<file path="config.mk">
export PLATFORM = ihp-sg13g2
export DESIGN_NAME = spike_collector_flat
export DESIGN_NICKNAME = d
export VERILOG_FILES = /design/src/rtl/spike_collector_pkg.sv /design/src/rtl/spike_collector_if.sv /design/src/rtl/spike_collector_map.sv /design/src/rtl/spike_collector.sv /design/src/flat_wrapper.sv
export SDC_FILE = /design/constraint.sdc
export NUM_CORES = 1
export LEC_CHECK = 0
export ABC_AREA = 1
export BUFFER_PORTS_ARGS = -buffer_cell sg13g2_buf_4
export CAP_MARGIN = 15
export CORE_MARGIN = 20
export CORE_UTILIZATION = 52
export CTS_CLUSTER_DIAMETER = 80
export DETAILED_ROUTE_END_ITERATION = 10
export HOLD_SLACK_MARGIN = 0.1
export PLACE_DENSITY = 0.71
export SLEW_MARGIN = 25
export SYNTH_ARGS = -nofsm -noshare
export SYNTH_HDL_FRONTEND = slang
export SYNTH_HIERARCHICAL = 1
export SYNTH_SLANG_ARGS = --single-unit
</file>
<file path="constraint.sdc">
create_clock -name clk -period 2.4 [get_ports clk]
set_input_delay 0.12 -clock clk [delete_from_list [all_inputs] [get_ports clk]]
set_output_delay 0.12 -clock clk [all_outputs]
set_load 0.01 [all_outputs]
</file>
<file path="src/rtl/spike_collector_pkg.sv">
// spike_collector_pkg: shared constants for the spike collector.
// Contents: input packet layout (struct), packet type codes, the done-marker
// payload, default map size, FSM state codes, and the row-packet builder.
package spike_collector_pkg;

  localparam int PKT_W    = 64;
  localparam int COORD_W  = 5;   // x/y/row fields are 5 bits in both packet formats
  localparam int ROWB_W   = 21;  // row-bit field width in a row packet
  localparam int GRID_DEF = 21;

  localparam logic [1:0] TYPE_SPIKE  = 2'b11;
  localparam logic [1:0] TYPE_ROW    = 2'b01;
  localparam logic [9:0] DONE_MARKER = 10'h3FF;

  localparam logic [0:0] ST_COLLECT = 1'b0;
  localparam logic [0:0] ST_DRAIN   = 1'b1;

  typedef struct packed {
    logic [3:0]  dst;
    logic [3:0]  src;
    logic [1:0]  typ;
    logic [43:0] zero;
    logic [9:0]  payload;
  } in_pkt_t;

  function automatic logic [PKT_W-1:0] row_pkt(
    input logic [3:0]         dst,
    input logic [3:0]         src,
    input logic [COORD_W-1:0] row,
    input logic [7:0]         ts,
    input logic [ROWB_W-1:0]  bits
  );
    return {dst, src, TYPE_ROW, row, ts, 20'b0, bits};
  endfunction

endpackage

</file>
<file path="src/rtl/spike_collector_if.sv">
// spike_collector_if: NoC egress (in_*) and memory-side (out_*) valid/ready
// channels of the spike collector.
//   master : the NoC / memory side (drives in_valid/in_data, out_ready)
//   slave  : the collector (drives in_ready, out_valid/out_data)
interface spike_collector_if;
  import spike_collector_pkg::*;

  logic             in_valid;
  logic             in_ready;
  logic [PKT_W-1:0] in_data;
  logic             out_valid;
  logic             out_ready;
  logic [PKT_W-1:0] out_data;

  modport master (output in_valid, in_data, out_ready,
                  input  in_ready, out_valid, out_data);
  modport slave  (input  in_valid, in_data, out_ready,
                  output in_ready, out_valid, out_data);
endinterface

</file>
<file path="src/rtl/spike_collector_map.sv">
// spike_collector_map (module spike_map): GRID x GRID output spike bitmap.
// Ports:
//   clk, rst_n        clock, async active-low reset (clears whole map)
//   i_set, i_x, i_y   set bit map[x][y] (caller guarantees x,y < GRID)
//   i_clr, i_clr_row  clear an entire row
//   i_rd_row          row to read; o_rd_bits = map[i_rd_row] (0 if out of range)
// Bit k of a row corresponds to column y=k.
module spike_map
  import spike_collector_pkg::*;
#(
  parameter int GRID = GRID_DEF
) (
  input  logic               clk,
  input  logic               rst_n,
  input  logic               i_set,
  input  logic [COORD_W-1:0] i_x,
  input  logic [COORD_W-1:0] i_y,
  input  logic               i_clr,
  input  logic [COORD_W-1:0] i_clr_row,
  input  logic [COORD_W-1:0] i_rd_row,
  output logic [GRID-1:0]    o_rd_bits
);
  localparam logic [COORD_W-1:0] GRID_M1 = COORD_W'(GRID - 1);

  logic [GRID-1:0][GRID-1:0] r_map;

  for (genvar r = 0; r < GRID; r++) begin : g_row
    always_ff @(posedge clk or negedge rst_n) begin
      if (!rst_n)                                    r_map[r] <= '0;
      else if (i_clr && i_clr_row == COORD_W'(r))    r_map[r] <= '0;
      else if (i_set && i_x == COORD_W'(r))          r_map[r][i_y] <= 1'b1;
    end
  end

  assign o_rd_bits = (i_rd_row <= GRID_M1) ? r_map[i_rd_row] : '0;
endmodule

</file>
<file path="src/rtl/spike_collector.sv">
// spike_collector: records output spikes in a GRID x GRID map, counts
// end-of-timestep markers, and once all adders reported drains the map to
// memory one row packet per handshake, clearing each row as it goes.
// Ports:
//   clk, rst_n       clock, async active-low reset
//   bus (slave)      in_valid/in_ready/in_data  : spike packets from NoC
//                    out_valid/out_ready/out_data: row packets to memory
//   timestep         current timestep (wraps at 255)
//   timestep_done    one-cycle pulse the cycle after the last row handshake
//   err              sticky: bad packet type or out-of-range coordinate
module spike_collector
  import spike_collector_pkg::*;
#(
  parameter int         NUM_ADDERS = 7,
  parameter int         GRID       = GRID_DEF,
  parameter logic [3:0] OWN_ADDR   = 4'b1010,
  parameter logic [3:0] MEM_ADDR   = 4'b0000
) (
  input  logic                    clk,
  input  logic                    rst_n,
  spike_collector_if.slave        bus,
  output logic [7:0]              timestep,
  output logic                    timestep_done,
  output logic                    err
);
  localparam int                 CW      = $clog2(NUM_ADDERS + 1);
  localparam logic [CW-1:0]      LAST_MK = CW'(NUM_ADDERS - 1);
  localparam logic [COORD_W-1:0] GRID_M1 = COORD_W'(GRID - 1);

  logic [0:0]         r_state;
  logic [CW-1:0]      r_done_cnt;
  logic [COORD_W-1:0] r_row;
  logic [7:0]         r_ts;
  logic               r_tsd, r_err, r_in_ready, r_out_valid;
  logic [PKT_W-1:0]   r_out_data;

  in_pkt_t            w_pkt;
  logic [COORD_W-1:0] w_x, w_y, w_rd_row;
  logic               w_acc, w_spk_type, w_marker, w_spike, w_bad, w_last_mk, w_out_hs;
  logic [GRID-1:0]    w_rd_bits;

  assign w_pkt      = in_pkt_t'(bus.in_data);
  assign w_x        = w_pkt.payload[9:5];
  assign w_y        = w_pkt.payload[4:0];
  assign w_acc      = bus.in_valid & r_in_ready;
  assign w_spk_type = (w_pkt.typ == TYPE_SPIKE);
  assign w_marker   = w_acc & w_spk_type & (w_pkt.payload == DONE_MARKER);
  assign w_spike    = w_acc & w_spk_type & (w_pkt.payload != DONE_MARKER)
                    & (w_x <= GRID_M1) & (w_y <= GRID_M1);
  assign w_bad      = w_acc & ~w_marker & ~w_spike;
  assign w_last_mk  = w_marker & (r_done_cnt == LAST_MK);
  assign w_out_hs   = r_out_valid & bus.out_ready;

  // Read port looks one row ahead so the next packet can be registered on
  // the current handshake; in COLLECT it points at row 0 for drain entry.
  assign w_rd_row = (r_state == ST_COLLECT) ? '0 : r_row + 1'b1;

  spike_map #(.GRID(GRID)) u_map (
    .clk       (clk),
    .rst_n     (rst_n),
    .i_set     (w_spike),
    .i_x       (w_x),
    .i_y       (w_y),
    .i_clr     (w_out_hs),
    .i_clr_row (r_row),
    .i_rd_row  (w_rd_row),
    .o_rd_bits (w_rd_bits)
  );

  always_ff @(posedge clk or negedge rst_n) begin
    if (!rst_n) begin
      r_state     <= ST_COLLECT;
      r_done_cnt  <= '0;
      r_row       <= '0;
      r_ts        <= '0;
      r_tsd       <= 1'b0;
      r_err       <= 1'b0;
      r_in_ready  <= 1'b1;
      r_out_valid <= 1'b0;
      r_out_data  <= '0;
    end else begin
      r_tsd <= 1'b0;
      if (w_bad) r_err <= 1'b1;
      case (r_state)
        ST_COLLECT: begin
          if (w_last_mk) begin
            r_state     <= ST_DRAIN;
            r_done_cnt  <= '0;
            r_row       <= '0;
            r_in_ready  <= 1'b0;
            r_out_valid <= 1'b1;
            r_out_data  <= row_pkt(MEM_ADDR, OWN_ADDR, '0, r_ts, ROWB_W'(w_rd_bits));
          end else if (w_marker) begin
            r_done_cnt <= r_done_cnt + 1'b1;
          end
        end
        default: begin
          if (w_out_hs) begin
            if (r_row == GRID_M1) begin
              r_state     <= ST_COLLECT;
              r_row       <= '0;
              r_ts        <= r_ts + 8'd1;
              r_tsd       <= 1'b1;
              r_in_ready  <= 1'b1;
              r_out_valid <= 1'b0;
            end else begin
              r_row      <= r_row + 1'b1;
              r_out_data <= row_pkt(MEM_ADDR, OWN_ADDR, w_rd_row, r_ts, ROWB_W'(w_rd_bits));
            end
          end
        end
      endcase
    end
  end

  assign bus.in_ready   = r_in_ready;
  assign bus.out_valid  = r_out_valid;
  assign bus.out_data   = r_out_data;
  assign timestep       = r_ts;
  assign timestep_done  = r_tsd;
  assign err            = r_err;
endmodule

</file>
<file path="src/flat_wrapper.sv">
// flat-port wrapper written by rule: the top's interface ports become plain ports
module spike_collector_flat import spike_collector_pkg::*;
#(
  parameter int         NUM_ADDERS = 7,
  parameter int         GRID       = GRID_DEF,
  parameter logic [3:0] OWN_ADDR   = 4'b1010,
  parameter logic [3:0] MEM_ADDR   = 4'b0000
)
  (clk, rst_n, timestep, timestep_done, err, bus_in_valid, bus_in_data, bus_out_ready, bus_in_ready, bus_out_valid, bus_out_data);
  spike_collector_if bus_i ();
  input  logic clk;
  input  logic rst_n;
  output logic [7:0] timestep;
  output logic timestep_done;
  output logic err;
  input wire logic [$bits(bus_i.in_valid)-1:0] bus_in_valid;
  input wire logic [$bits(bus_i.in_data)-1:0] bus_in_data;
  input wire logic [$bits(bus_i.out_ready)-1:0] bus_out_ready;
  output wire logic [$bits(bus_i.in_ready)-1:0] bus_in_ready;
  output wire logic [$bits(bus_i.out_valid)-1:0] bus_out_valid;
  output wire logic [$bits(bus_i.out_data)-1:0] bus_out_data;
  assign bus_i.in_valid = bus_in_valid;
  assign bus_i.in_data = bus_in_data;
  assign bus_i.out_ready = bus_out_ready;
  assign bus_in_ready = bus_i.in_ready;
  assign bus_out_valid = bus_i.out_valid;
  assign bus_out_data = bus_i.out_data;
  spike_collector #(.NUM_ADDERS(NUM_ADDERS), .GRID(GRID), .OWN_ADDR(OWN_ADDR), .MEM_ADDR(MEM_ADDR)) u_core (.clk(clk), .rst_n(rst_n), .bus(bus_i), .timestep(timestep), .timestep_done(timestep_done), .err(err));
endmodule
</file>
==> run_results.csv, run 1 <==
group,metric,value,unit
worst_setup_path,critPathLaunch,"u_core/r_row[3]",
worst_setup_path,worstPathRequired,2.61,ns
worst_setup_path,cpMostUsedCell,"nand2_1",
placed_design,placed_area,0.0496,sq mm
placed_design,dpl_worst_slack,0.251,ns
synthesis,synth.top_cell.area_share,0.489,
worst_setup_path,cpMaxStageDelayCell,"dfrbpq_1",
timing,setup_slack,0.205,ns
clocking,cts_root_buffer,"buf_16",
drt,drc,0,
clocking,clk_latency,0.33,ns
timing,slew_viol_final,0,
drt,routedWlPerCell,31.3,um
cells_and_area,fin_nets,3566,
floorplanning,io-pin-count,144,
synthesis,synthTopCellsByArea,"dfrbpq_1 (49%), nand2_1 (9.4%), a21oi_1 (6.2%), nand3_1 (5.7%), buf_8 (5.5%)",
global_route,antenna_found_initial,0,
power_and_ir_drop,p_leak,2900,nW
placed_design,hpwl,85.0,mm
drt,via_count,22600,
worst_setup_path,critPathLaunchType,"register",
global_route,grt_max_degree,17,
synthesis,yosys-top-cells-count,"nand2_1 (644), dfrbpq_1 (497), a21oi_1 (342), inv_1 (342), nand3_1 (314)",
global_route,grt_use_metal3,0.189,
timing,min_period,2.19,ns
global_route,grt_first_pass_wirelength,165,mm
timing,slew_headroom,0.744,
global_route,first_global_vias,22400,
floorplanning,die_h,349,um
global_route,grt_busiest_layer,"Metal2",
power_and_ir_drop,vdd_drop_max,20.0,mV
worst_setup_path,arrival,2.40,ns
worst_setup_path,critical_path.top_delay_family,"simple AND/OR/NAND/NOR gates",
worst_setup_path,crit_buf_inv,4,
synthesis,ys_seq_area_frac,0.489,
floorplanning,taps,0,
clocking,clk_pin_slew_worst_paths,0.02,ns
drt,metal3_length,49.5,mm
worst_setup_path,critPathMaxStageDelay,0.28,ns
synthesis,syn_inst,3168,
synthesis,yosysMostFrequentCell,"nand2_1",
drt,via_per_inst,6.46,
cells_and_area,final_util,0.564,
timing,fmax,456,MHz
cells_and_area,stdcell_area,0.0534,sq mm
placed_design,io_buffer_count,64,
synthesis,yosysTopAreaCell,"dfrbpq_1",
min_path,hp-class,"in -> reg",
cells_and_area,syn_to_final_growth,7.30,%
synthesis,yosysUniqueCellTypes,32,
drt,wl_metal2,53.1,mm
synthesis,ys_ff_latch,497,
drt,drtAntennaViolNets,0,
outcome,violations,"fanout limit",
synthesis,synthFlopType,"dfrbpq_1",
drt,routed_wl,110,mm
drt,metal4WireLength,6.72,mm
synthesis,avgSynthCellArea,15.7,sq um
floorplanning,start_util,0.526,
cells_and_area,drive_gt1_frac,0.196,
global_route,gr-usage-metal2,0.279,
drt,drtIter0Drc,1360,
worst_setup_path,rrSetupSlack,0.21,ns
clocking,cts_resized,0,
cells_and_area,fillers,5139,
power_and_ir_drop,power_density,633,mW/mm^2
clocking,cts.sink_count,497,
timing,finalHoldViolCount,0,
timing,setup_viol,0,
timing,drv_fanout,1,
flow_run,drv_cap,0,
worst_setup_path,crit_type,"reg -> reg",
global_route,grt_use_total,0.117,
cells_and_area,n_antenna_cell,0,
outcome,status,"finished, violations left",
global_route,use_metal4,0.00746,
min_path,min_from,"bus_in_valid",
timing,tightest_slew,0.642,ns
clocking,cts_buffer_depth,3,
drt,firstDrtPassIters,5,
worst_setup_path,path_cells,"inv_1 -> nor3_1 -> nor3_1 -> buf_2 -> buf_2 -> buf_1 -> nand3_1 -> nand3_1 -> nand2_1 -> nand2_1 -> nand2_1 -> nand3_1 -> nand2_1",
worst_setup_path,r2r_start,"u_core/r_row[3]",
clocking,tritoncts,"done",
global_route,grt_overflow,0,
placed_design,gp_congestion,0.527,
worst_setup_path,path_max_fanout,8,
timing,rsz0062_at_grt,"false",
worst_setup_path,setup.worst_path.end_class,"register",
timing,tns,0,ns
power_and_ir_drop,total_power,33.8,mW
floorplanning,die_w,349,um
timing,period_share,0.914,
floorplanning,core,0.0946,sq mm
clocking,cts_htree_levels,4,
synthesis,ys_warn_count,5,
floorplanning,rows,81,
floorplanning,die_area,0.122,sq mm
timing,clock_skew,0.0118,ns
synthesis,synthesis.area,0.0498,sq mm
clocking,numCtsBuffers,80,
## cell usage in the layout (no fill, tap or decap), types with 82 or more instances in the layout
cell | Yosys | final
nand2_1 | 644 | 644
buf_1 | 38 | 351
nand3_1 | 314 | 314
buf_16 | 4 | 82
a21oi_1 | 342 | 342
inv_1 | 342 | 343
nand2_2 | 146 | 146
a21oi_2 | 176 | 176
dfrbpq_1 | 497 | 497
nor2_1 | 121 | 121
## sequential cells by signal, summed over array words and instances, names as in the netlist
name,flops
u_core/bus.out_valid,1
u_core/err,1
u_core/bus.out_data,35
u_core/timestep_done,1
u_core/r_row,5
u_core/r_state,1
u_core/bus.in_ready,1
u_core/u_map/r_map,441
u_core/timestep,8
u_core/r_done_cnt,3
## stage by stage
| step | instances | hold slack, ns |
|---|---|---|
| after global placement | 3415 | 0.264 |
| after floorplan | 3194 | 0.217 |
| after CTS | 3499 | 0.100 |
| final | 3499 | 0.157 |
| after global routing | 3499 | 0.130 |
| after detailed placement | 3415 | 0.269 |
## tightest hold or removal path: stages
cell,delay [ns]
buf_4,0.06
nand2_2,0.09
nor2_1,0.07
a21o_1,0.12
## routing by layer
layer	up-vias	part of all wire
Metal1	11000	-
Metal2	10700	0.48
Metal4	24	0.061
Metal5	-	0.0027
Metal3	881	0.45
## logic make-up after synthesis
kind of cell / count (synthesis) / share of synthesized area
AO/OA/AOI/OAI: 587 / 0.126
XOR/XNOR: 5 / 0.00146
buffers and inverters: 641 / 0.136
flip-flops: 497 / 0.489
other: 1 / 0.000146
AND/OR/NAND/NOR: 1437 / 0.247
## final cells by class
type | instances | area [sq um] | area share
Clock inverter | 1 | 5.44 | 0.000102
Timing Repair Buffer | 510 | 4500 | 0.0843
Sequential cell | 497 | 24300 | 0.456
Multi-Input combinational cell | 2029 | 18700 | 0.349
Inverter | 353 | 1970 | 0.0368
Tie cell | 27 | 196 | 0.00367
Clock buffer | 82 | 3720 | 0.0697
## worst paths after layout
kind                       depth (start not counted)                       to
min in group asynchronous                          3  u_core/bus.out_data[46]
min reg2reg                                        2    u_core/u_map/r_map[8]
min                                                4               u_core/err
max                                               13  u_core/bus.out_data[11]
max in group asynchronous                          6  u_core/u_map/r_map[201]
max reg2reg                                       13  u_core/bus.out_data[11]
## power breakdown
| group | total [mW] | internal (mW) | switching (mW) |
|---|---|---|---|
| Clock | 7.47 | 4.96 | 2.50 |
| Combinational | 11.0 | 3.81 | 7.20 |
| Sequential | 15.3 | 14.8 | 0.494 |
| Total | 33.8 | 23.6 | 10.2 |
## timing repair
| action | in CTS | in global routing |
|---|---|---|
| hold endpoints to repair | 1 | 0 |
| endpoints found under the setup margin | 0 | 0 |
| hold buffers | 1 | 0 |
| setup buffers | 0 | 0 |
No activity file was read; power rests on OpenSTA's default activity.
==> run 2: changes to the inputs <==
--- a/config.mk
+++ b/config.mk
@@ -8,6 +8,7 @@
 export ABC_AREA = 1
 export BUFFER_PORTS_ARGS = -buffer_cell sg13g2_buf_4
 export CAP_MARGIN = 15
+export CORE_ASPECT_RATIO = 1.4
 export CORE_MARGIN = 20
 export CORE_UTILIZATION = 52
 export CTS_CLUSTER_DIAMETER = 80
==> run 2 against run 1 <==
  * The run still ends with fanout limit unresolved
  * Worst setup slack worse by 0.013 ns
  * Global-route usage is 0.19 points higher
  * Via count is 1.4% higher
  * Maximum frequency is 0.57% lower
  * Utilization hardly changed
==> run_results.csv, run 2 (synthesized netlist as in run 1, its figures left out) <==
group,metric,value,unit
global_route,grt_overflow,0,
clocking,post-cts-setup-buffers,0,
timing,drv_fanout,1,
cells_and_area,fin_nets,3555,
power_and_ir_drop,internal_power,23.7,mW
global_route,antenna_found_initial,0,
floorplanning,die_area,0.122,sq mm
drt,firstDrtPassIters,5,
drt,drc,0,
clocking,tritoncts,"done",
timing,slew_viol_final,0,
clocking,clk_pin_slew_worst_paths,0.02,ns
timing,tns,0,ns
clocking,cts_buffer_depth,3,
placed_design,dpl_worst_slack,0.278,ns
global_route,grt_use_total,0.119,
placed_design,io_buffer_count,64,
floorplanning,io-pin-count,144,
cells_and_area,largest_reg_flops,441,
power_and_ir_drop,p_seq_frac,0.451,
timing,slew_headroom,0.611,
clocking,cts_htree_levels,4,
placed_design,hpwl,86.2,mm
timing,finalHoldViolCount,0,
worst_setup_path,arrival,2.41,ns
drt,drtIter0Drc,1784,
floorplanning,taps,0,
clocking,clk_latency,0.32,ns
power_and_ir_drop,power_density,636,mW/mm^2
timing,clock_skew,0.0157,ns
cells_and_area,top_register,"u_core/u_map/r_map",
cells_and_area,drive_gt1_frac,0.191,
floorplanning,core,0.0948,sq mm
worst_setup_path,crit_type,"reg -> reg",
timing,setup_slack,0.193,ns
outcome,violations,"fanout limit",
timing,tightest_slew,0.976,ns
global_route,grt_first_pass_wirelength,168,mm
floorplanning,start_util,0.525,
floorplanning,rows,96,
worst_setup_path,worstPathRequired,2.60,ns
timing,period_share,0.920,
cells_and_area,syn_to_final_growth,7.43,%
outcome,status,"finished, violations left",
power_and_ir_drop,vdd_drop_max,22.2,mV
clocking,cts.sink_count,497,
drt,via_per_inst,6.57,
timing,setup_viol,0,
drt,via_count,22900,
global_route,grt_max_degree,17,
worst_setup_path,path_max_fanout,8,
worst_setup_path,critPathLaunchType,"register",
clocking,cts_root_buffer,"buf_16",
global_route,first_global_vias,22200,
clocking,numCtsBuffers,80,
floorplanning,die_w,301,um
power_and_ir_drop,power.share.switching,0.302,
flow_run,drv_cap,0,
cells_and_area,final_common_cell,"nand2_1",
worst_setup_path,setup.worst_path.end_class,"register",
power_and_ir_drop,clkPwrFrac,0.219,
cells_and_area,n_antenna_cell,0,
min_path,hp-class,"in -> reg",
drt,drtAntennaViolNets,0,
power_and_ir_drop,p_sw,10.3,mW
timing,min_period,2.21,ns
cells_and_area,final_cell_mix,"nand2_1 (644), dfrbpq_1 (497), buf_1 (357)",
floorplanning,die_h,406,um
drt,routedWlPerCell,31.9,um
drt,routed_wl,111,mm
placed_design,gp_congestion,0.533,
timing,rsz0062_at_grt,"false",
power_and_ir_drop,p_leak,2910,nW
power_and_ir_drop,p_comb_frac,0.330,
cells_and_area,final_util,0.564,
timing,fmax,453,MHz
run 2: timing repair:
| action | 4_1_cts | 5_1_grt |
|---|---|---|
| hold buffers | 3 | 2 |
| endpoints found under the setup margin | 0 | 1 |
| endpoints found under the hold margin | 4 | 2 |
| gates resized for setup | 0 | 1 |
run 2: power by group through the flow:
stage / clock network [mW] / logic [mW] / registers, mW
3_3_place_gp: 0 / 10.8 / 15.4
5_1_grt: 7.77 / 12.4 / 15.5
3_5_place_dp: 0 / 11.0 / 15.4
6_report: 7.44 / 11.2 / 15.3
2_1_floorplan: 0 / 7.81 / 15.3
4_1_cts: 7.47 / 11.1 / 15.3
run 2: layer usage:
layer	wire, um	GRT usage
Metal4	10100	0.0168
Metal5	164	0
Metal3	43000	0.162
Metal2	58100	0.312
run 2: cell type report:
cell class              count  area [sq um]
inverters                 353          1970
multi-input cells        2029         18700
flip-flops and latches    497         24300
repair buffers            499          4560
fillers                  5093         41300
clock buffers              82          3720
tie cells                  27           196
clock inverters             1          5.44
run 2: final timing paths:
check                                        start                       to  slack (ns)  cells past startpoint
max in group asynchronous                    rst_n  u_core/u_map/r_map[130]        1.11                      6
max                                u_core/r_row[0]  u_core/bus.out_data[10]        0.19                     14
min in group asynchronous                    rst_n  u_core/u_map/r_map[391]        0.51                      3
min reg2reg                u_core/u_map/r_map[163]  u_core/u_map/r_map[163]        0.27                      2
max reg2reg                        u_core/r_row[0]  u_core/bus.out_data[10]        0.19                     14
min                                 bus_in_data[6]           u_core/r_state        0.17                      7
run 2: critical path: stages (launching register included):
cell      delay (ns)
dfrbpq_1        0.17
buf_1           0.17
nor2_1          0.16
inv_2           0.06
buf_1           0.25
buf_1           0.26
buf_1           0.22
buf_1           0.15
a21oi_1         0.09
o21ai_1         0.05
a21oi_1         0.09
o21ai_1         0.13
nand2_1         0.10
nand3_1         0.09
nand2_1         0.07
run 2: through the flow:
stage | hold WS, ns | instance area [sq um] | cells | total power, mW
after floorplan | 0.217 | 49900 | 3194 | 23.1
after global placement | 0.265 | 49600 | 3400 | 26.2
after detailed placement | 0.268 | 49600 | 3400 | 26.4
after CTS | 0.103 | 53400 | 3486 | 33.9
after global routing | 0.102 | 53500 | 3488 | 35.6
final | 0.170 | 53500 | 3488 | 34.0
==> run 3: changes to the inputs <==
--- a/config.mk
+++ b/config.mk
@@ -13,8 +13,10 @@
 export CORE_UTILIZATION = 52
 export CTS_CLUSTER_DIAMETER = 80
 export DETAILED_ROUTE_END_ITERATION = 10
+export GPL_TIMING_DRIVEN = 0
 export HOLD_SLACK_MARGIN = 0.1
 export PLACE_DENSITY = 0.71
+export REMOVE_ABC_BUFFERS = 1
 export SLEW_MARGIN = 25
 export SYNTH_ARGS = -nofsm -noshare
 export SYNTH_HDL_FRONTEND = slang
==> run 3 against run 2 <==
  * The run still ends with fanout limit unresolved
  * First-iteration DRC count up 14%
  * Combinational power up 5%
  * Clock skew up 0.0037 ns
  * Non-clock buffer count up 41
  * Critical path type unchanged
  * Critical endpoint is now u_core/bus.out_data[17]
  * Highest routed layer unchanged
==> run_results.csv, run 3 (synthesized netlist as in run 1, its figures left out) <==
group,metric,value,unit
drt,drc,0,
cells_and_area,final_cell_mix,"nand2_1 (628), dfrbpq_1 (494), buf_1 (378)",
global_route,grt_overflow,0,
cells_and_area,multiInputGateArea,0.0187,sq mm
flow_run,drv_cap,0,
drt,via_count,24300,
floorplanning,rows,96,
drt,drtAntennaViolNets,0,
timing,min_period,2.32,ns
outcome,violations,"fanout limit",
global_route,grt_use_total,0.138,
floorplanning,core,0.0948,sq mm
global_route,use_metal4,0.0293,
worst_setup_path,critPathLaunchType,"register",
min_path,hold_path_depth,5,
drt,wl_metal2,60.3,mm
global_route,antenna_found_initial,0,
cells_and_area,final_common_cell,"nand2_1",
timing,drv_fanout,1,
timing,tightest_slew,0.472,ns
clocking,numCtsBuffers,80,
clocking,clk_pin_slew_worst_paths,0.03,ns
drt,metal4WireLength,14.8,mm
min_path,min_from,"bus_in_data[2]",
placed_design,gp_congestion,0.506,
floorplanning,start_util,0.525,
floorplanning,die_area,0.122,sq mm
timing,clock_skew,0.0195,ns
placed_design,hpwl,97.8,mm
floorplanning,die_w,301,um
cells_and_area,syn_to_final_growth,8.41,%
min_path,hp-class,"in -> reg",
drt,firstDrtPassIters,5,
timing,fmax,431,MHz
cells_and_area,n_antenna_cell,0,
worst_setup_path,rr_endpoint,"u_core/bus.out_data[17]",
worst_setup_path,path_max_fanout,8,
cells_and_area,regArea,0.0244,sq mm
placed_design,dp.cells,3434,
global_route,grt_max_degree,17,
floorplanning,io-pin-count,144,
placed_design,io_buffer_count,64,
worst_setup_path,rrSetupSlack,0.08,ns
timing,finalHoldViolCount,0,
global_route,first_global_vias,23500,
drt,routedWlPerCell,36.9,um
clocking,cts.sink_count,497,
clocking,cts_buffer_depth,3,
worst_setup_path,worstPathRequired,2.60,ns
timing,slew_headroom,0.812,
timing,rsz0062_at_grt,"true",
global_route,gr-usage-metal2,0.329,
global_route,grt_busiest_layer,"Metal2",
timing,holdWs,0.171,ns
drt,routed_wl,130,mm
timing,period_share,0.968,
power_and_ir_drop,power_density,644,mW/mm^2
worst_setup_path,crit_type,"reg -> reg",
timing,setup_viol,0,
clocking,clk_latency,0.33,ns
cells_and_area,finalNonFillerCells,3529,
cells_and_area,fin_nets,3596,
worst_setup_path,cpMostUsedCell,"buf_8",
worst_setup_path,path_cells,"buf_8 -> nand2_2 -> inv_2 -> nor2_2 -> nor3_2 -> buf_8 -> buf_8 -> buf_8 -> buf_8 -> inv_8 -> buf_4 -> buf_8 -> buf_4 -> buf_4 -> nand2_1 -> nand3_1 -> nand3_1 -> nand3_1 -> nand2_1 -> nand2_1 -> nand2_1 -> nand3_1 -> nand2_1",
worst_setup_path,setup.worst_path.end_class,"register",
power_and_ir_drop,p_leak,2890,nW
cells_and_area,largest_reg_flops,441,
cells_and_area,final_util,0.569,
global_route,grt_use_metal3,0.206,
cells_and_area,top_register,"u_core/u_map/r_map",
timing,slew_viol_final,0,
clocking,tritoncts,"done",
worst_setup_path,reg2reg_depth,23,
min_path,min_to,"u_core/u_map/r_map[46]",
power_and_ir_drop,total_power,34.7,mW
worst_setup_path,r2r_start,"u_core/r_row[0]",
timing,tns,0,ns
worst_setup_path,critPathMaxStageDelay,0.23,ns
worst_setup_path,arrival,2.53,ns
clocking,cts_htree_levels,4,
clocking,cts_root_buffer,"buf_16",
power_and_ir_drop,vdd_drop_max,24.2,mV
floorplanning,taps,0,
drt,drtIter0Drc,2033,
floorplanning,die_h,406,um
cells_and_area,fillers,5057,
outcome,status,"finished, violations left",
cells_and_area,drive_gt1_frac,0.202,
global_route,grt_first_pass_wirelength,190,mm
drt,via_per_inst,6.89,
drt,metal3_length,54.7,mm
worst_setup_path,cpMaxStageDelayCell,"nand3_1",
==> run 3: changes by cell type in the layout (fill, tap and decap cells not counted), moves of 3 or more <==
cell	previous run	this run
nand2_2	146	162
buf_2	42	51
nor2_1	121	118
dfrbpq_2	0	3
nand2_1	644	628
dfrbpq_1	497	494
nor2_2	80	83
dlygate4sd3_1	5	2
buf_1	357	378
buf_4	81	94
==> run 3: per-layer routing <==
| layer | share of wire | up-vias |
|---|---|---|
| Metal2 | 0.46 | 11700 |
| Metal5 | 0.0019 | - |
| Metal3 | 0.42 | 1459 |
| Metal4 | 0.11 | 39 |
| Metal1 | - | 11100 |
==> run 3: cell type report <==
class	count	share of cell area
Sequential cell	497	0.452
Multi-Input combinational cell	2029	0.347
Timing Repair Buffer	540	0.0919
Clock buffer	82	0.0690
Inverter	353	0.0366
Tie cell	27	0.00363
Clock inverter	1	0.000101
==> run 3: power by group <==
part	total (mW)	internal, mW	switching [mW]
sequential	15.4	14.8	0.517
clock	7.54	4.96	2.57
combinational	11.8	4.23	7.59
==> run 3: per-stage QoR <==
step           cell area, sq um  setup WS (ns)
2_1_floorplan             45200          -7.02
3_3_place_gp              46100         -15.72
3_5_place_dp              49500          -1.14
4_1_cts                   53600       -0.00599
5_1_grt                   53900        -0.0658
6_report                  53900         0.0771
==> run 3: worst max-delay path by stage <==
stage / cells past startpoint / slack (ns) / to / startpoint
after floorplan: 11 / -7.02 / u_core/bus.out_data[0] / u_core/r_row[1]
after global placement: 11 / -15.72 / u_core/bus.out_data[0] / u_core/r_row[1]
after detailed placement: 21 / -1.14 / u_core/bus.out_data[7] / u_core/r_row[0]
after CTS: 16 / -0.006 / u_core/bus.out_data[7] / u_core/r_state
after global routing: 22 / -0.07 / u_core/bus.out_data[7] / u_core/r_row[0]
final: 23 / 0.08 / u_core/bus.out_data[17] / u_core/r_row[0]
==> run 3: critical path, delay by kind of cell, from the launching register on <==
| kind | cells | cell delay, ns |
|---|---|---|
| buffers and inverters | 11 | 0.94 |
| flip-flops | 1 | 0.20 |
| AND/OR/NAND/NOR | 12 | 1.04 |
==> run 3: timing repair <==
action / CTS / global route
endpoints found under the setup margin: 35 / 61
pin swaps: 9 / 17
hold endpoints to repair: 3 / 0
resized for setup: 88 / 83
hold buffers: 2 / 0
setup buffers: 9 / 3
